### src/rtl/clk_div_ctrl.sv
// Run-time programmable even clock divider; ratio changes and stops only land on
// divided-period boundaries so clk_div never produces a runt high or low phase.
module clk_div_ctrl #(
  parameter int CNT_W   = 8,
  parameter int DEF_DIV = 6
) (
  input  logic             clk,
  input  logic             rst,
  input  logic             en,
  input  logic             cfg_valid,
  input  logic [CNT_W-1:0] cfg_div,
  output logic             cfg_ready,
  output logic             cfg_err,
  output logic             clk_div,
  output logic             clk_en,
  output logic [CNT_W-1:0] cur_div,
  output logic             busy
);

  typedef enum logic [1:0] {OFF, RUN, PEND} state_t;

  localparam logic [CNT_W-1:0] DEF = CNT_W'(DEF_DIV);
  localparam logic [CNT_W-1:0] ONE = CNT_W'(1);
  localparam logic [CNT_W-1:0] TWO = CNT_W'(2);

  state_t           state;
  logic [CNT_W-1:0] cnt;
  logic [CNT_W-1:0] pend_div;
  logic [CNT_W-1:0] half_m1;
  logic             accept;
  logic             legal;
  logic             take;
  logic             last_cnt;

  assign half_m1   = {1'b0, cur_div[CNT_W-1:1]} - ONE;
  assign last_cnt  = (cnt == half_m1);
  assign cfg_ready = (state != PEND);
  assign busy      = (state != OFF);
  assign accept    = cfg_valid && cfg_ready;
  assign legal     = !cfg_div[0] && (cfg_div >= TWO);
  assign take      = accept && legal;

  always_ff @(posedge clk or posedge rst) begin
    if (rst) begin
      state    <= OFF;
      clk_div  <= 1'b0;
      clk_en   <= 1'b0;
      cfg_err  <= 1'b0;
      cnt      <= '0;
      cur_div  <= DEF;
      pend_div <= DEF;
    end else begin
      clk_en  <= 1'b0;
      cfg_err <= accept && !legal;
      case (state)
        OFF: begin
          // A ratio written in the same cycle as en already governs the first period.
          if (take) cur_div <= cfg_div;
          if (en) begin
            clk_div <= 1'b1;
            clk_en  <= 1'b1;
            cnt     <= '0;
            state   <= RUN;
          end
        end
        default: begin
          if (clk_div) begin
            if (last_cnt) begin
              clk_div <= 1'b0;
              cnt     <= '0;
            end else begin
              cnt <= cnt + ONE;
            end
            if (take) begin
              pend_div <= cfg_div;
              state    <= PEND;
            end
          end else if (last_cnt) begin
            // Period boundary: swap in any pending ratio, then restart or stop.
            cnt <= '0;
            if (state == PEND) cur_div <= pend_div;
            if (en) begin
              clk_div <= 1'b1;
              clk_en  <= 1'b1;
              state   <= take ? PEND : RUN;
              if (take) pend_div <= cfg_div;
            end else begin
              state <= OFF;
              if (take) cur_div <= cfg_div;
            end
          end else begin
            cnt <= cnt + ONE;
            if (take) begin
              pend_div <= cfg_div;
              state    <= PEND;
            end
          end
        end
      endcase
    end
  end

endmodule
### config.mk
export PLATFORM = asap7
export DESIGN_NAME = clk_div_ctrl
export DESIGN_NICKNAME = d
export VERILOG_FILES = /design/src/rtl/clk_div_ctrl.sv
export SDC_FILE = /design/constraint.sdc
export NUM_CORES = 1
export LEC_CHECK = 0
export ABC_CLOCK_PERIOD_IN_PS = 374
export BUFFER_PORTS_ARGS = -buffer_cell BUFx2_ASAP7_75t_R
export CAP_MARGIN = 20
export CELL_PAD_IN_SITES_DETAIL_PLACEMENT = 0
export CELL_PAD_IN_SITES_GLOBAL_PLACEMENT = 2
export CORE_ASPECT_RATIO = 0.9
export CORE_MARGIN = 2
export CORE_UTILIZATION = 39
export CORNER = TC
export CTS_CLUSTER_DIAMETER = 5
export DETAILED_ROUTE_END_ITERATION = 6
export MAX_ROUTING_LAYER = M5
export PLACE_DENSITY_LB_ADDON = 0.1
export SETUP_SLACK_MARGIN = 20.0
export SLEW_MARGIN = 20
export SYNTH_ARGS = -nofsm -noshare
export SYNTH_HDL_FRONTEND = slang
export SYNTH_SLANG_ARGS = --single-unit
### constraint.sdc
# times in ps, capacitances in fF
create_clock -name clk -period 374 [get_ports clk]
set_input_delay 37.4 -clock clk [delete_from_list [all_inputs] [get_ports clk]]
set_output_delay 37.4 -clock clk [all_outputs]
set_load 3 [all_outputs]
Word level (Yosys, flattened, before mapping)
Cells that the tools add are included.
- register bits: 29
- bits in latches: 0
- RAM bits: 0
- ROM bits: 0
- input bits: 12
- output and inout bits: 13
- logic and storage cells: 58
- memories: 0
- add/subtract/negate cells: 2
- $mul: 0
- div/mod/pow operators: 0
- $lt $le $gt $ge: 1
- eq/ne operators: 7
- shifts and indexed selects: 0
- mux-type cells: 29
- bitwise operators: 1
- reductions and logical operators: 11
- operators with widths (operator ; number):
    two-way mux 8 bit ; 14
    two-way mux 2 bit ; 7
    adder 8 x 1 -> 8 bit (second input constant) ; 1
    == test 8 bit ; 1
    >= comparator 8 x 2 -> 1 bit (second input constant) ; 1
    two-way mux 1 bit ; 8
    subtractor 7 x 1 -> 8 bit (second input constant) ; 1
    != test 2 bit (second input constant) ; 3
    logical AND 1 bit ; 4
    nonzero test 2 bit ; 2
    != test 3 bit (second input constant) ; 1
    AND reduction 3 bit ; 1
    == test 2 bit (second input constant) ; 1
    logical NOT 1 bit ; 2
    logical NOT 2 bit ; 1
    != test 2 x 1 -> 1 bit (second input constant) ; 1
    AND reduction 2 bit ; 1
    NOT 1 bit ; 1

Depth between registers and ports, before layout
Gate-level depths: netlist (run 1).
- word-level depth: 8
- gate-level depth with buffers: 9
- mapped depth without buffers: 7

Worst setup path before layout (run 1)
No wires, ideal clock.
- path type: reg-to-reg
- from: reg cur_div[2]
- to: reg pend_div[1]
- arrival time: 313.7 ps
- path slack: 52.6 ps
- stages on the path, launching flop included: 10
- buffers on the path: 2
- clock period less this slack: 321.4 ps
- cell sequence: DFFASRHQNx1 -> BUFx6f -> AND4x2 -> XNOR2x1 -> OR3x1 -> AO21x2 -> OR5x1 -> BUFx6f -> NAND2x2 -> AOI22x1
- longest elaborated chain between the ends: 4
- RTL lines (what ; line ; source):
    start: declaration ; 16 ; output logic [CNT_W-1:0] cur_div,
    start signal: assignment ; 58 ; if (take) cur_div <= cfg_div;
    start signal: assignment ; 81 ; if (state == PEND) cur_div <= pend_div;
    start signal: assignment ; 89 ; if (take) cur_div <= cfg_div;
    subtractor 7 x 1 -> 8 bit * ; 35 ; assign half_m1 = {1'b0, cur_div[CNT_W-1:1]} - ONE;
    == test 8 bit * ; 36 ; assign last_cnt = (cnt == half_m1);
    != test 3 bit (no source line) or two-way mux 8 bit (tied branches) ; -- ;
    AND reduction 2 bit (no source line) or two-way mux 8 bit (tied branches) ; -- ;
    end signal: assignment ; 75 ; pend_div <= cfg_div;
    end signal: assignment ; 86 ; if (take) pend_div <= cfg_div;
    end signal: assignment ; 94 ; pend_div <= cfg_div;
    end: declaration ; 28 ; logic [CNT_W-1:0] pend_div;
Mark *: on every way between the ends. The rest lies on a longest branch, timed or not.
A chain may end at the register's enable or synchronous reset.

Worst setup path in the final report (run 1)
- from: reg cur_div[3]
- to: reg pend_div[2]
Same word-level chain as after synthesis.

==> impl_metrics.json, run 1 <==
{
  "maxSlewViolCount": 0,
  "core_area_um2": 65.7,
  "die_w_um": 12.8,
  "critPathMaxFanout": 8,
  "cts_tree": "done",
  "start_util_pct": 41.2,
  "grt_pass1_vias": 1841,
  "fin_crit_ps": 344,
  "rsz0062_at_grt": "no",
  "syn_avg_cell_area_um2": 0.139,
  "portBuffers": 24,
  "yosys_warnings": 1,
  "vias": 1950,
  "postSynth.asyncResetShare_pct": 100,
  "maxSlewHeadroom_pct": 48.9,
  "synth_cell_types": 36,
  "place.gp.congestion": 0.578,
  "cp_slowest_cell": "DFFASRHQNx1",
  "dp_hpwl_um": 436,
  "critPathTopFamily": "simple AND/OR/NAND/NOR gates",
  "area_delta_synth_final_pct": 20.2,
  "drt_iter0_markers": 116,
  "numClockSinks": 29,
  "synth_area_um2": 27.1,
  "yosys-top-cells-area": "DFFASRHQNx1, INVx1, AND3x1, AO21x1, AOI21x1",
  "clock_skew_ps": 4.01,
  "cts-htree-levels": 2,
  "wl_um": 559,
  "post_cts_resized": 0,
  "wire_per_inst_um": 1.79,
  "fmax_mhz": 2910,
  "synth_top_area_share_pct": 40.6,
  "clk_latency_ps": 51,
  "outcome": "complete, no violations",
  "critical_path_class": "reg2reg",
  "cp_cell_sequence": "XOR2x2 > OR3x1 > AO21x1 > OA21x2 > OR5x1 > BUFx3 > AOI22x1",
  "first_pass_iters": 3,
  "crit_path_end_kind": "register",
  "ys.flop_type": "DFFASRHQNx1",
  "post-cts-setup-buffers": 0,
  "hold_violations": 0,
  "clk_pin_slew_ps": 30,
  "setup_viol_count_final": 0,
  "worst_pin_slew_ps": 164,
  "rrSetupSlack_ps": 30,
  "drive_gt1_share_pct": 32.8,
  "grt_first_pass_wirelength_um": 910,
  "worstPathRequired_ps": 406,
  "die_height_um": 11.9,
  "slowest_delay_ps": 79,
  "p_leak_uw": 0.0227,
  "clockRootBuffer": "BUFx2",
  "syn_inst": 195,
  "cp.arrival_ps": 375,
  "hp-class": "in2reg",
  "avgViaCountPerCell": 6.25,
  "maxCapViolations": 0,
  "yosys.area.top_type": "DFFASRHQNx1",
  "cts_buffers": 5,
  "antenna_cells": 0,
  "hold_buffers": 0,
  "rows": 28,
  "final_antenna_net_count": 0,
  "grt_overflow": 0,
  "fin_nets": 267,
  "cts_buffer_depth": 2,
  "dieArea_um2": 152,
  "finalSetupTns_ps": 0,
  "ys_seq_elements": 29,
  "drc": 0,
  "pwr_density_cell_nw_per_um2": 17000,
  "fillCellCount": 380,
  "ios": 25,
  "startpoint_type": "register",
  "grt_use_total_pct": 6.13,
  "ys_seq_area_share_pct": 40.6,
  "utilization_pct": 49.5,
  "finalCritPeriodShare_pct": 92.0,
  "critPathBufInv": 1,
  "grt_start_max_net_pins": 18,
  "ir_drop_mv": 3.33
}
final timing paths:
kind,depth (start not counted),to,start
setup / recovery,7,pend_div[2],cur_div[3]
hold / removal,3,cfg_err,cfg_valid
setup reg to reg,7,pend_div[2],cur_div[3]
hold reg to reg,1,pend_div[7],pend_div[7]
max in group asynchronous,3,clk_en,rst
min in group asynchronous,2,cnt[0],rst
cell usage in the layout, fill, tap and decap left out, drive strengths merged, types with 5 or more instances in the layout:
cell type	count
AND3	14
AOI22	7
AOI21	9
NAND2	5
OA22	7
INV	32
TIEHI	29
AND2	12
BUF	39
DFFASRHQN	29
OA21	6
AO21	14
OR3	9
NOR2	9
where the power goes:
| part | leakage [uW] | switching (uW) | internal, uW | total, uW |
|---|---|---|---|---|
| Clock | 0.00102 | 33.4 | 38.5 | 71.8 |
| Sequential | 0.00514 | 39.1 | 146 | 185 |
| Combinational | 0.0166 | 152 | 146 | 298 |
cell families (layout without fill, tap and decap cells):
kind of cell    Yosys count  in the layout  share of synthesized area [%]
flops                    29             29                           40.6
other cells               1             29                          0.161
simple gates             64             64                           23.0
xor+xnor                  7              7                           4.20
compound gates           56             56                           24.4
buf+inv                  38             71                           7.59
state kept, by name, summed over array words and instances, names as in the netlist:
| register | count |
|---|---|
| cur_div | 8 |
| clk_div | 1 |
| state | 2 |
| cfg_err | 1 |
| clk_en | 1 |
| pend_div | 8 |
| cnt | 8 |
worst reg2reg max path, delay by kind of cell (launching register included):
family,cells,stage delay [ps]
xor gates and xnor gates,1,41
DFF,1,79
and+or+nand+nor,2,92
AOI/OAI and AO/OA,3,76
buffers and inverters,1,37
cell usage after synthesis (2+ instances only):
cell and number:
AND2x2 11, AND3x1 13, AO21x1 13, AO22x1 4, AO32x1 4, AOI21x1 9
AOI22x1 7, BUFx2 2, BUFx3 2, BUFx6f 2, DFFASRHQNx1 29, INVx1 30
NAND2x1 3, NAND2x2 2, NAND3x1 2, NOR2x1 8, OA21x2 6, OA22x2 7
OAI21x1 4, OR2x2 4, OR3x1 9, OR4x1 4, OR5x1 3, XNOR2x2 3
XOR2x2 3
layout make-up:
class                           instances  area (um2)  area share (%)
Sequential cell                        29        11.0            33.8
Timing Repair Buffer                   31        2.36            7.25
Inverter                               32        1.44            4.43
Multi-Input combinational cell        127        14.0            43.0
Tie cell                               29        1.27            3.90
Tap cell                               56        1.63            5.02
Clock buffer                            8       0.846            2.60
metrics by stage:
| stage | cells | total power, uW | hold WS [ps] | cell area, um2 | worst slack (ps) |
|---|---|---|---|---|---|
| final | 312 | 555 | 3.56 | 32.6 | 30.1 |
| after global routing | 312 | 580 | 0.264 | 32.6 | 22.6 |
| after CTS | 312 | 559 | 2.40 | 32.5 | 26.4 |
| after detailed placement | 304 | 488 | 56.6 | 31.7 | 31.6 |
| after global placement | 304 | 488 | 56.6 | 31.7 | 30.6 |
| after floorplan | 223 | 430 | 40.3 | 28.3 | 52.6 |
routing by layer:
| metal | part of all wire [%] | routed length (um) | track usage, % | vias up |
|---|---|---|---|---|
| M6 | 0 | 0 | - | 0 |
| M2 | 46 | 255 | 11.7 | 1093 |
| M1 | - | - | - | 763 |
| M7 | 0 | 0 | - | - |
| M3 | 42 | 236 | 7.78 | 81 |
| M4 | 8.1 | 45 | 2.21 | 13 |
| M5 | 3.9 | 22 | 1.42 | 0 |
(Power assumes the default switching activity.)
==> run 2, diff against run 1 <==
--- a/config.mk
+++ b/config.mk
@@ -17,7 +17,7 @@
 export CTS_CLUSTER_DIAMETER = 5
 export DETAILED_ROUTE_END_ITERATION = 6
 export MAX_ROUTING_LAYER = M5
-export PLACE_DENSITY_LB_ADDON = 0.1
+export PLACE_DENSITY = 0.89
 export SETUP_SLACK_MARGIN = 20.0
 export SLEW_MARGIN = 20
 export SYNTH_ARGS = -nofsm -noshare
==> run 2 against run 1 <==
  * Critical path depth did not move
  * Count of clock-buffer cells in the layout unchanged
  * Final cell count is 0.32% higher
  * Maximum frequency grew 1.0%
  * Worst setup slack improved by 3.4 ps
  * Critical path type unchanged
==> impl_metrics.json, run 2 (same netlist as run 1, synthesis figures left out) <==
{
  "outcome": "complete, no violations",
  "worst-r2r-cell-count": 7,
  "fmax_mhz": 2940,
  "busiest_layer": "M2",
  "grt_use_total_pct": 6.11,
  "crit_path_end_kind": "register",
  "p_leak_uw": 0.0230,
  "whs_path_depth": 3,
  "grt_first_pass_wirelength_um": 910,
  "worst_pin_slew_ps": 160,
  "rows": 28,
  "maxSlewHeadroom_pct": 49.9,
  "r2r-end": "pend_div[7]",
  "rsz0062_at_grt": "no",
  "r2r_start": "cur_div[3]",
  "m2Wirelength_um": 238,
  "cp.arrival_ps": 372,
  "clk_pin_slew_ps": 29,
  "vias": 1963,
  "dieArea_um2": 152,
  "cts_buffers": 5,
  "grt_overflow": 0,
  "final_antenna_net_count": 0,
  "hold_buffers": 0,
  "utilization_pct": 49.8,
  "m3_usage_pct": 8.23,
  "final_common_cell": "INVx1",
  "ios": 25,
  "multi_input_area_um2": 14.0,
  "hold_path.startpoint": "cfg_valid",
  "clockRootBuffer": "BUFx2",
  "critical_path_class": "reg2reg",
  "startpoint_type": "register",
  "avgViaCountPerCell": 6.27,
  "start_util_pct": 41.2,
  "place.gp.congestion": 0.572,
  "maxCapViolations": 0,
  "die_w_um": 12.8,
  "portBuffers": 24,
  "wire_per_inst_um": 1.78,
  "seq_area_um2": 11.0,
  "cts_tree": "done",
  "die_height_um": 11.9,
  "numClockSinks": 29,
  "fillCellCount": 392,
  "antenna_cells": 0,
  "ir_drop_mv": 3.14,
  "maxSlewViolCount": 0,
  "grt_pass1_vias": 1825,
  "finalSetupTns_ps": 0,
  "final_cell_mix": "INVx1, DFFASRHQNx1, TIEHIx1, BUFx2",
  "clock_skew_ps": 4.13,
  "critPathMaxFanout": 8,
  "core_area_um2": 65.7,
  "first_pass_iters": 4,
  "clk_latency_ps": 50,
  "use_m4_pct": 2.16,
  "dp_hpwl_um": 425,
  "m4_length_um": 46,
  "grtUsagem2_pct": 11.1,
  "wl_um": 558,
  "rrSetupSlack_ps": 33,
  "post_cts_resized": 0,
  "grt_start_max_net_pins": 17,
  "reg_top3": "cnt x8, cur_div x8, pend_div x8",
  "area_delta_synth_final_pct": 20.8,
  "setup_viol_count_final": 0,
  "post-cts-setup-buffers": 0,
  "cts-htree-levels": 2,
  "drc": 0,
  "fin_nets": 268,
  "dr_wl_m3_um": 254,
  "hold_violations": 0,
  "cts_buffer_depth": 2,
  "pwr_density_cell_nw_per_um2": 17100,
  "fin_crit_ps": 341,
  "finalCritPeriodShare_pct": 91.0,
  "drive_gt1_share_pct": 33.1,
  "hold_end": "cfg_err",
  "drt_iter0_markers": 58,
  "hp-class": "in2reg",
  "worstPathRequired_ps": 405
}
## run 2: changes by cell type in the layout (fill, tap and decap cells not counted), sizes merged
cell | previous run | this run
BUF | 39 | 40
## run 2: routing by layer
layer  vias up  part of all wire (%)
M1         764                     -
M2        1090                    43
M3          88                    46
M4          21                   8.2
M5           0                   3.4
M6           0                     0
M7           -                     0
## run 2: per-stage QoR
stage	instance area [um2]	hold WS [ps]	total power [uW]	setup slack, ps	std cells
after floorplan	28.3	40.3	430	52.6	223
after global placement	31.8	56.2	487	35.0	305
after detailed placement	31.8	56.7	487	33.3	305
after CTS	32.7	3.15	561	29.3	313
after global routing	32.7	1.67	583	25.0	313
final	32.7	5.55	558	33.5	313
## run 2: area by class of cell
cell class	instances	area share, %
clock buffer	8	2.81
inverter	32	4.41
multi-input combinational	127	42.8
sequential	29	33.6
tap	56	4.99
tie	29	3.88
timing repair buffer	32	7.49
## run 2: worst max path at each step
stage               startpoint           to  slack, ps
floorplan           cur_div[2]  pend_div[1]         53
global placement    cur_div[3]   cur_div[7]         35
detailed placement  cur_div[3]   cur_div[7]         33
CTS                 cur_div[3]   cur_div[7]         29
global route        cur_div[3]  pend_div[4]         25
finish              cur_div[3]  pend_div[7]         33
## run 2: critical path, cell delays in order, from the launching register on
cell	delay [ps]
DFFASRHQNx1	79
XOR2x2	41
OR3x1	30
AO21x1	21
OA21x2	33
OR5x1	60
BUFx3	36
AOI22x1	18
## run 2: power by group
group          internal (uW)  switching (uW)  total (uW)
Combinational            147             152         299
Sequential               146            38.6         185
Clock                   42.5            32.0        74.5
Total                    335             223         558
==> run 3, diff against run 2 <==
--- a/config.mk
+++ b/config.mk
@@ -14,6 +14,7 @@
 export CORE_MARGIN = 2
 export CORE_UTILIZATION = 39
 export CORNER = TC
+export CTS_BUF_LIST = BUFx16f_ASAP7_75t_R
 export CTS_CLUSTER_DIAMETER = 5
 export DETAILED_ROUTE_END_ITERATION = 6
 export MAX_ROUTING_LAYER = M5
==> run 3 against run 2 <==
  * Flip-flop and latch count did not move
  * First-iteration DRC count rose by 28%
  * Sequential power barely moved
  * Critical endpoint is now cur_div[5]
  * Largest cell class unchanged
  * Largest power group unchanged
  * Highest routed layer unchanged
==> impl_metrics.json, run 3 (same netlist as run 1, synthesis figures left out) <==
{
  "critPathMaxFanout": 8,
  "clock_skew_ps": 2.62,
  "clockRootBuffer": "BUFx16f",
  "pwr_density_cell_nw_per_um2": 18600,
  "grt_use_total_pct": 6.17,
  "drt_iter0_markers": 74,
  "numClockSinks": 29,
  "hold_buffers": 0,
  "final_common_cell": "INVx1",
  "final_antenna_net_count": 0,
  "post_cts_resized": 0,
  "maxCapViolations": 0,
  "clk_latency_ps": 40,
  "cts-htree-levels": 2,
  "first_pass_iters": 2,
  "drc": 0,
  "cts_tree": "done",
  "ir_drop_mv": 4.57,
  "grt_overflow": 0,
  "wire_per_inst_um": 1.81,
  "die_w_um": 12.8,
  "portBuffers": 24,
  "rsz0062_at_grt": "no",
  "fin_nets": 268,
  "core_area_um2": 65.7,
  "worst_pin_slew_ps": 161,
  "reg_top3": "cnt x8, cur_div x8, pend_div x8",
  "vias": 1994,
  "final_cell_mix": "INVx1, DFFASRHQNx1, TIEHIx1",
  "maxSlewViolCount": 0,
  "hold_violations": 0,
  "maxSlewHeadroom_pct": 49.8,
  "rows": 28,
  "ios": 25,
  "outcome": "complete, no violations",
  "hp-class": "in2reg",
  "grt_first_pass_wirelength_um": 920,
  "dp_cells": 305,
  "post-cts-setup-buffers": 0,
  "cts_buffer_depth": 2,
  "startpoint_type": "register",
  "whs_ps": 21.3,
  "whs_path_depth": 3,
  "place.gp.congestion": 0.572,
  "critical_path_class": "reg2reg",
  "fmax_mhz": 2930,
  "die_height_um": 11.9,
  "finalCritPeriodShare_pct": 91.3,
  "area_delta_synth_final_pct": 23.9,
  "avgViaCountPerCell": 6.37,
  "fin_crit_ps": 342,
  "multi_input_area_um2": 14.0,
  "cp.arrival_ps": 360,
  "finalSetupTns_ps": 0,
  "worstPathRequired_ps": 392,
  "grt_start_max_net_pins": 17,
  "seq_area_um2": 11.0,
  "grt_pass1_vias": 1830,
  "setup_viol_count_final": 0,
  "antenna_cells": 0,
  "dp_hpwl_um": 425,
  "clk_pin_slew_ps": 10,
  "dieArea_um2": 152,
  "p_leak_uw": 0.0245,
  "fillCellCount": 382,
  "cts_buffers": 5,
  "crit_path_end_kind": "register",
  "start_util_pct": 41.2,
  "drive_gt1_share_pct": 32.7,
  "worst-r2r-cell-count": 7,
  "wl_um": 567,
  "stdcell_count": 313
}
## run 3: changes by cell type in the layout (fill, tap and decap cells not counted)
cell / previous run / this run
BUFx16f: 0 / 5
BUFx2: 29 / 24
INVx2: 1 / 4
BUFx8: 2 / 0
BUFx10: 1 / 0
OR5x1: 2 / 3
OR5x2: 1 / 0
## run 3: final cells by class
type,instances,share of cell area (%)
Clock buffer,5,4.78
Multi-Input combinational cell,127,41.7
Clock inverter,3,0.521
Tie cell,29,3.78
Timing Repair Buffer,32,7.30
Sequential cell,29,32.8
Inverter,32,4.30
Tap cell,56,4.87
## run 3: routing by layer
metal,up-vias,routed length (um),track usage [%]
M1,765,-,-
M2,1131,241,11.1
M3,81,264,8.46
M4,17,43,2.16
M5,0,17,1.42
M6,0,0,-
M7,-,0,-
## run 3: final timing paths
kind | startpoint | to | slack, ps
max in group asynchronous | rst | cur_div[6] | 246
max | cur_div[3] | cur_div[5] | 32
max reg2reg | cur_div[3] | cur_div[5] | 32
min reg2reg | pend_div[3] | pend_div[3] | 57
min | cfg_valid | cfg_err | 21
min in group asynchronous | rst | cnt[1] | 36
## run 3: power by group
group	switching (uW)	total (uW)	internal [uW]
logic	153	299	147
clock network	43.4	137	94.0
registers	38.8	186	148
## run 3: worst max-delay path, stage by stage (launching register included)
cell and delay [ps]:
DFFASRHQNx1 71, AND4x2 52, XNOR2x1 13, OR3x1 30, AO21x2 33, OR5x1 74
AND3x1 33, AOI21x1 14
## run 3: stage by stage
step           area, um2  power (uW)  util, %  worst slack (ps)
2_1_floorplan       28.3         430        -              52.6
3_3_place_gp        31.8         487     48.4              35.0
3_5_place_dp        31.8         487     48.4              33.3
4_1_cts             33.6         626     51.1              34.6
5_1_grt             33.6         647     51.1              23.6
6_report            33.6         623     51.1              32.4
